<file path="config.mk">
export PLATFORM = asap7
export DESIGN_NAME = pause_ctrl
export DESIGN_NICKNAME = d
export VERILOG_FILES = /design/src/rtl/pause_pkg.sv /design/src/rtl/btn_debounce.sv /design/src/rtl/pause_ctrl.sv
export SDC_FILE = /design/constraint.sdc
export NUM_CORES = 1
export LEC_CHECK = 0
export BUFFER_PORTS_ARGS = -buffer_cell BUFx4_ASAP7_75t_R
export CAP_MARGIN = 20
export CORE_MARGIN = 1.5
export CORE_UTILIZATION = 56
export CORNER = BC
export CTS_CLUSTER_DIAMETER = 50
export DETAILED_ROUTE_END_ITERATION = 16
export HOLD_SLACK_MARGIN = 15.0
export MAX_ROUTING_LAYER = M5
export PLACE_DENSITY = 0.74
export SETUP_SLACK_MARGIN = 40.0
export SLEW_MARGIN = 5
export SYNTH_ARGS = -nofsm -noshare
export SYNTH_HDL_FRONTEND = slang
export SYNTH_HIERARCHICAL = 1
export SYNTH_MINIMUM_KEEP_SIZE = 0
export SYNTH_SLANG_ARGS = --single-unit
export TNS_END_PERCENT = 20
</file>
<file path="constraint.sdc">
# times in ps, capacitances in fF
create_clock -name clk -period 237 [get_ports clk]
set_input_delay 11.85 -clock clk [delete_from_list [all_inputs] [get_ports clk]]
set_output_delay 11.85 -clock clk [all_outputs]
set_load 5 [all_outputs]
</file>
<file path="src/rtl/pause_pkg.sv">
// ---------------------------------------------------------------------------
// pause_pkg : shared state encoding and default timing constants
// Rev 1.0
// ---------------------------------------------------------------------------
`default_nettype none

package pause_pkg;

  typedef enum logic [1:0] {
    RUN      = 2'd0,
    PAUSED   = 2'd1,
    RESUMING = 2'd2
  } pause_state_t;

  localparam int DEF_DB_CYCLES     = 1_000_000;
  localparam int DEF_BLINK_FRAMES  = 30;
  localparam int DEF_RESUME_FRAMES = 60;

  function automatic int max_int(input int a, input int b);
    return (a > b) ? a : b;
  endfunction

endpackage

`default_nettype wire

</file>
<file path="src/rtl/btn_debounce.sv">
// ---------------------------------------------------------------------------
// btn_debounce : two-flop synchroniser, counting debouncer, rising-edge press
// Rev 1.0
// ---------------------------------------------------------------------------
`default_nettype none

module btn_debounce
  import pause_pkg::*;
#(
  parameter int DB_CYCLES = DEF_DB_CYCLES
) (
  input  logic clk,
  input  logic rst,
  input  logic btn,
  output logic level,
  output logic press
);

  localparam int CW = (DB_CYCLES > 1) ? $clog2(DB_CYCLES) : 1;
  localparam logic [CW-1:0] CNT_LAST = CW'(DB_CYCLES - 1);

  logic          s1;
  logic          s2;
  logic          db;
  logic          db_q;
  logic [CW-1:0] cnt;

  // Synchroniser keeps sampling through reset so db can load the held level.
  always_ff @(posedge clk) begin
    s1 <= btn;
    s2 <= s1;
  end

  // Loading db and db_q from s2 in reset stops a held button from pausing.
  always_ff @(posedge clk) begin
    if (rst) begin
      db   <= s2;
      db_q <= s2;
      cnt  <= '0;
    end else begin
      db_q <= db;
      if (s2 == db) begin
        cnt <= '0;
      end else if (cnt == CNT_LAST) begin
        db  <= ~db;
        cnt <= '0;
      end else begin
        cnt <= cnt + 1'b1;
      end
    end
  end

  assign level = db;
  assign press = db & ~db_q;

endmodule

`default_nettype wire

</file>
<file path="src/rtl/pause_ctrl.sv">
// ---------------------------------------------------------------------------
// pause_ctrl : RUN / PAUSED / RESUMING controller with blinking overlay enable
// Rev 1.0
// ---------------------------------------------------------------------------
`default_nettype none

module pause_ctrl
  import pause_pkg::*;
#(
  parameter int DB_CYCLES     = DEF_DB_CYCLES,
  parameter int BLINK_FRAMES  = DEF_BLINK_FRAMES,
  parameter int RESUME_FRAMES = DEF_RESUME_FRAMES
) (
  input  logic       clk,
  input  logic       rst,
  input  logic       btn_pause,
  input  logic       frame_tick,
  input  logic       game_active,
  output logic       paused,
  output logic       text_en,
  output logic [1:0] state_o
);

  localparam int FW = $clog2(max_int(BLINK_FRAMES, RESUME_FRAMES) + 1);
  localparam logic [FW-1:0] BLINK_LAST  = FW'(BLINK_FRAMES - 1);
  localparam logic [FW-1:0] RESUME_LAST = FW'(RESUME_FRAMES - 1);
  localparam logic [FW-1:0] CNT_MAX     = '1;

  pause_state_t  state;
  pause_state_t  nxt_state;
  logic [FW-1:0] cnt;
  logic [FW-1:0] nxt_cnt;
  logic          blink_ph;
  logic          nxt_blink;
  logic          press;
  logic          db_level_unused;

  btn_debounce #(
    .DB_CYCLES(DB_CYCLES)
  ) u_debounce (
    .clk  (clk),
    .rst  (rst),
    .btn  (btn_pause),
    .level(db_level_unused),
    .press(press)
  );

  always_comb begin
    nxt_state = state;
    nxt_cnt   = cnt;
    nxt_blink = blink_ph;

    if (!game_active) begin
      nxt_state = RUN;
    end else begin
      case (state)
        RUN:      if (press) nxt_state = PAUSED;
        PAUSED:   if (press) nxt_state = RESUMING;
        RESUMING: begin
          if (press)
            nxt_state = PAUSED;
          else if (frame_tick && (cnt >= RESUME_LAST))
            nxt_state = RUN;
        end
        default:  nxt_state = RUN;
      endcase
    end

    // A state change swallows any coincident frame tick.
    if (nxt_state != state) begin
      nxt_cnt = '0;
      if (nxt_state == PAUSED)
        nxt_blink = 1'b1;
    end else if (frame_tick) begin
      if ((state == PAUSED) && (cnt >= BLINK_LAST)) begin
        nxt_cnt   = '0;
        nxt_blink = ~blink_ph;
      end else if (cnt != CNT_MAX) begin
        nxt_cnt = cnt + 1'b1;
      end
    end
  end

  always_ff @(posedge clk) begin
    if (rst) begin
      state    <= RUN;
      cnt      <= '0;
      blink_ph <= 1'b0;
      paused   <= 1'b0;
      text_en  <= 1'b0;
    end else begin
      state    <= nxt_state;
      cnt      <= nxt_cnt;
      blink_ph <= nxt_blink;
      paused   <= (nxt_state != RUN);
      text_en  <= (nxt_state == PAUSED) && nxt_blink;
    end
  end

  assign state_o = state;

endmodule

`default_nettype wire

</file>
==> flow_summary_export.csv, run 1 <==
group,metric,value,unit
run_status,status,"finished clean",
global_routing,gr-usage-all-layers,7.00,%
clock_tree,cts-root-buf,"BUFx2",
die,ios,9,
sta,setup_tns,0,ps
die,die_x,9.62,um
synth,synth_top_flop_cell,"DFFHQNx1",
cells_and_area,antennaDiodeCount,0,
sta,hold_viol_final,0,
cells_and_area,layout-drive-gt1-share,35.7,%
placement,port_buffers,8,
synth,yosys.area.top_type,"DFFHQNx1",
cells_and_area,multi_input_area,13.1,um2
sta,fmax,5200,MHz
clock_tree,htree_num_levels,2,
clock_tree,ctsLongestPathBuffers,2,
sta,slew_violations,0,
worst_setup_path,cp-end-kind,"flip-flop",
clock_tree,cts_buffers,5,
sta,skew,3.33,ps
clock_tree,cts.clk_slew.worst_paths,23,ps
global_routing,grt_max_degree,12,
worst_setup_path,cp.arrival,222,ps
die,fp.coreArea,42.7,um2
routing,avgRoutedWirePerCell,1.44,um
run,cap_viol_max_count,0,
sta,slew_headroom,83.9,%
placement,placedCellCount,235,
routing,vias_per_cell,6.49,
worst_setup_path,worstPathRequired,267,ps
synth,syn_nets,188,
die,die_h,9.62,um
global_routing,grt_pass1_vias,1636,
synth,synth_most_common_cell,"DFFHQNx1",
synth,synth_cells,183,
sta,finalCriticalPeriod,192,ps
synth,ys_seq_elements,35,
cells_and_area,fill_cells,229,
die,start_util,57.4,%
synth,yosys_warnings,33,
worst_hold_path,hold_path.class,"in -> reg",
placement,gp_congestion,0.586,
cells_and_area,final-seq-area,10.2,um2
routing,totalWireLength,371,um
synth,synth_cell_types,35,
synth,ys_seq_area_share,41.6,%
worst_setup_path,reg2reg_depth,5,
routing,drcViolationCount,0,
power,power.density,13900,nW/um2
cells_and_area,stdcell_count,258,
worst_hold_path,min_path_cells,4,
synth,netlist.area_leader.share,41.6,%
worst_setup_path,crit_fanout,6,
synth,netlist_top_cells_count,"DFFHQNx1, NAND2x1, AND3x1",
sta,setup_viol,0,
worst_setup_path,cp-start-kind,"flip-flop",
routing,dr.pass1.iters,2,
global_routing,grt_overflow,0,
synth,avgSynthCellArea,0.134,um2
global_routing,grt_pass1_wl,644,um
routing,drtIter0Drc,21,
synth,syn_area,24.5,um2
die,num_rows,24,
cells_and_area,nNetsFinal,215,
placement,hpwl,265,um
power,max-vdd-ir-drop,2.75,mV
placement,post-place-ws,24.8,ps
sta,tightest_slew,51.5,ps
routing,final_antenna_net_count,0,
synth,synthTopCellsByArea,"DFFHQNx1, NAND2x1, AND3x1, OA21x2, OR3x1",
clock_tree,clock_latency,38,ps
worst_setup_path,worst-setup-path-type,"reg -> reg",
synth,async_flop_share,0,%
cells_and_area,area_growth,14.5,%
power,leakage,17.7,nW
routing,vias,1675,
clock_tree,cts_sinks,35,
clock_tree,cts_tree,"built",
sta,timing.final.ws_setup,44.8,ps
die,die_area,92.5,um2
sta,fin_crit_sh,81.1,%
power,fin_total_pwr,390,uW
sta,rsz0062_at_grt,"false",
==> layout make-up <==
cell class	instances	share of cell area (%)
tap	48	4.98
multi-input combinational	128	46.5
sequential	35	36.4
timing repair buffer	26	8.05
clock buffer	7	1.82
inverter	14	2.18
==> cells in the final DEF (no fill, tap or decap), types with 5 or more instances in the layout <==
cell type   n
DFFHQNx1   33
OR3x1       8
BUFx4       8
AND3x1     20
AND2x2      7
OA21x2      8
BUFx3       9
OR4x1       5
NOR2x1      7
BUFx2      16
OAI21x1     5
NAND2x1    23
INVx1      14
==> state kept, by name (all words and copies together), names as in the netlist <==
signal / cells
u_debounce/s2: 1
u_debounce/s1: 1
paused: 1
text_en: 1
cnt: 6
u_debounce/level: 1
blink_ph: 1
state_o: 2
u_debounce/db_q: 1
u_debounce/cnt: 20
==> cell families (layout without fill, tap and decap cells) <==
kind of cell	after synthesis	in the layout	share of synthesized area, %
buffers and inverters	21	47	5.53
AND/OR/NAND/NOR	98	99	38.3
XOR/XNOR	5	5	3.33
AO/OA/AOI/OAI	24	24	11.2
flip-flops	35	35	41.6
==> critical path: stages, from the launching register on <==
cell      delay (ps)
DFFHQNx1          47
OR4x2             41
OR3x2             32
OR5x1             32
NAND2x1           10
AND3x2            21
==> power breakdown <==
group | internal, mW | switching (mW)
logic | 0.0247 | 0.0223
registers | 0.227 | 0.00604
clock network | 0.0392 | 0.0701
==> worst paths after layout <==
kind                                   startpoint                  to  slack [ps]
worst max register to register  u_debounce/cnt[1]  u_debounce/cnt[15]          45
worst max-delay path            u_debounce/cnt[1]  u_debounce/cnt[15]          45
worst min-delay path                          rst    u_debounce/level          19
worst min register to register      u_debounce/s1       u_debounce/s2          30
==> per-layer routing <==
metal  track usage [%]  routed length [um]  up-vias
M4                1.95                  22       12
M1                   -                   -      687
M7                   -                   0        -
M5                1.79                  10        0
M6                   -                   0        0
M3                12.1                 201       74
M2                10.0                 137      902
==> per-stage QoR <==
step | hold slack, ps | cell area (um2) | util (%)
after global routing | 17.4 | 28.1 | 65.8
after detailed placement | 18.9 | 26.3 | 61.5
after CTS | 18.1 | 27.9 | 65.3
final | 18.9 | 28.1 | 65.8
after floorplan | 2.65 | 24.5 | -
after global placement | 18.8 | 26.3 | 61.5
==> repair_timing <==
item | in CTS | in global routing
cloned | 1 | 0
pin swaps | 1 | 1
setup buffers | 4 | 2
setup endpoints to repair | 7 | 3
hold endpoints to repair | 14 | 0
gates resized for setup | 1 | 1
hold buffers | 9 | 0
Power figures use the tool's default switching activity.
==> run 2, diff against run 1 <==
- ABC_AREA: unset -> 1
- PLACE_DENSITY: 0.74 -> 0.73
- clock period: 237 -> 200 ps (I/O delays scaled with it)
==> flow_summary_export.csv, run 2 <==
group,metric,value,unit
run_status,status,"finished clean",
worst_setup_path,timing.rr.start,"u_debounce/cnt[1]",
power,power.density,13500,nW/um2
cells_and_area,nNetsFinal,313,
clock_tree,clock_latency,38,ps
cells_and_area,area_growth,16.2,%
sta,slew_violations,0,
placement,gp_congestion,0.551,
power,leakage,25.0,nW
global_routing,grt_max_degree,13,
worst_setup_path,cp-start-kind,"flip-flop",
die,start_util,58.1,%
power,fin_total_pwr,533,uW
synth,synth_cells,264,
die,die_area,116,um2
die,die_x,10.8,um
sta,slew_headroom,85.9,%
cells_and_area,largest_register_ffs,20,
global_routing,grt_pass1_vias,2016,
synth,synth_cell_types,26,
sta,rsz0062_at_grt,"true",
cells_and_area,finish.utilization,67.6,%
sta,finalCriticalPeriod,177,ps
worst_hold_path,min_path_cells,5,
routing,wl_m2,176,um
cells_and_area,layout_common_cells,"NAND2x1, NOR2x1, INVx1",
placement,hpwl,364,um
clock_tree,htree_num_levels,2,
synth,netlist_top_cells_count,"NAND2x1, NOR2x1, DFFHQNx1, INVx1, NOR2x2",
cells_and_area,multi_input_area,21.3,um2
sta,hold_viol_final,0,
routing,wl_m4,15,um
worst_setup_path,reg2reg_depth,7,
sta,setup_viol,0,
routing,totalWireLength,455,um
synth,avgSynthCellArea,0.129,um2
worst_setup_path,worst-setup-path-type,"reg -> reg",
clock_tree,cts_buffers,5,
routing,drcViolationCount,0,
routing,dr.pass1.iters,3,
worst_setup_path,cp.arrival,206,ps
synth,synthTopCellsByArea,"DFFHQNx1, NOR2x2, NAND2x1, NOR2x1, XOR2x2",
cells_and_area,layout-drive-gt1-share,39.5,%
synth,async_flop_share,0,%
power,max-vdd-ir-drop,4.12,mV
placement,port_buffers,8,
worst_hold_path,worst_hold_path.endpoint,"paused",
global_routing,grt_pass1_wl,827,um
synth,yosys.area.top_type,"DFFHQNx1",
placement,postPlaceCellArea,36.9,um2
synth,synth_top_flop_cell,"DFFHQNx1",
synth,yosys_warnings,33,
sta,fin_crit_sh,88.7,%
cells_and_area,regMostFlops,"u_debounce/cnt",
clock_tree,ctsLongestPathBuffers,2,
worst_setup_path,worstPathRequired,229,ps
cells_and_area,antennaDiodeCount,0,
clock_tree,cts_sinks,35,
worst_setup_path,r2r_end,"u_debounce/cnt[16]",
cells_and_area,fill_cells,342,
sta,setup_tns,0,ps
run,cap_viol_max_count,0,
synth,synth_most_common_cell,"NAND2x1",
die,ios,9,
worst_hold_path,worstHoldStart,"game_active",
routing,avgRoutedWirePerCell,1.25,um
routing,vias,1978,
routing,route.m3.wl,256,um
routing,final_antenna_net_count,0,
cells_and_area,final-seq-area,10.2,um2
cells_and_area,final_area,39.4,um2
synth,syn_nets,269,
placement,placedCellCount,336,
worst_setup_path,crit_fanout,8,
worst_setup_path,cp-end-kind,"flip-flop",
placement,post-place-ws,13.4,ps
synth,netlist.area_leader.share,30.1,%
worst_hold_path,hold_path.class,"in -> reg",
die,fp.coreArea,58.4,um2
cells_and_area,stdcell_count,365,
clock_tree,cts_tree,"built",
worst_setup_path,reg2reg_slack,23,ps
sta,fmax,5640,MHz
cells_and_area,final_common_cell,"NAND2x1",
sta,skew,3.50,ps
clock_tree,cts-root-buf,"BUFx2",
die,die_h,10.8,um
global_routing,grt_overflow,0,
routing,vias_per_cell,5.42,
global_routing,gr-usage-all-layers,7.11,%
sta,timing.final.ws_setup,22.6,ps
synth,ys_seq_elements,35,
sta,hold_ws,17.4,ps
synth,syn_area,33.9,um2
die,num_rows,28,
clock_tree,cts.clk_slew.worst_paths,25,ps
routing,drtIter0Drc,38,
synth,ys_seq_area_share,30.1,%
sta,tightest_slew,45.2,ps
[run 2: kinds of logic (layout without fill, tap and decap cells)]
group                  count (synthesis)  in the layout  synth area share (%)
AND/OR/NAND/NOR                      134            134                  42.5
buffers and inverters                 44             89                  7.74
flip-flops                            35             35                  30.1
AO/OA/AOI/OAI                         31             31                  10.2
XOR/XNOR                              20             20                  9.50
[run 2: cell type report]
| type | count | area share [%] |
|---|---|---|
| multi-input combinational | 185 | 53.9 |
| sequential | 35 | 26.0 |
| timing repair buffer | 41 | 9.13 |
| inverter | 40 | 4.81 |
| tap | 56 | 4.14 |
| clock buffer | 7 | 1.81 |
| clock inverter | 1 | 0.185 |
[run 2: timing repair]
| item | in CTS | in global routing |
|---|---|---|
| resized for setup | 5 | 0 |
| setup buffers | 9 | 1 |
| endpoints found under the setup margin | 28 | 28 |
| hold endpoints to repair | 14 | 0 |
| pin swaps | 6 | 6 |
| hold buffers | 11 | 0 |
[run 2: worst max path at each step]
stage / startpoint / to / cells after the start
floorplan: u_debounce/level / cnt[1] / 8
detailed placement: state_o[1] / cnt[1] / 8
CTS: u_debounce/level / cnt[0] / 8
finish: u_debounce/cnt[1] / u_debounce/cnt[16] / 7
global placement: cnt[4] / cnt[4] / 8
global route: u_debounce/level / cnt[0] / 8
[run 2: critical path: stages, from the launching register on]
cell      delay (ps)
DFFHQNx1          49
NOR2x2            18
NAND2x2           22
NOR2x2            12
AOI21x1           16
NAND2x2            9
BUFx3             27
NOR2x2            10
[run 2: report_power, final]
part           internal (mW)  switching, mW
Sequential             0.269        0.00529
Combinational         0.0343         0.0493
Clock                 0.0822         0.0923
Total                  0.386          0.147
[run 2: metal layers]
metal	track usage [%]	share of wire, %	vias to the layer above
M1	-	-	883
M2	10.4	39	1048
M3	13.0	56	36
M4	1.49	3.3	11
M5	1.25	1.5	0
M6	-	0	0
M7	-	0	-
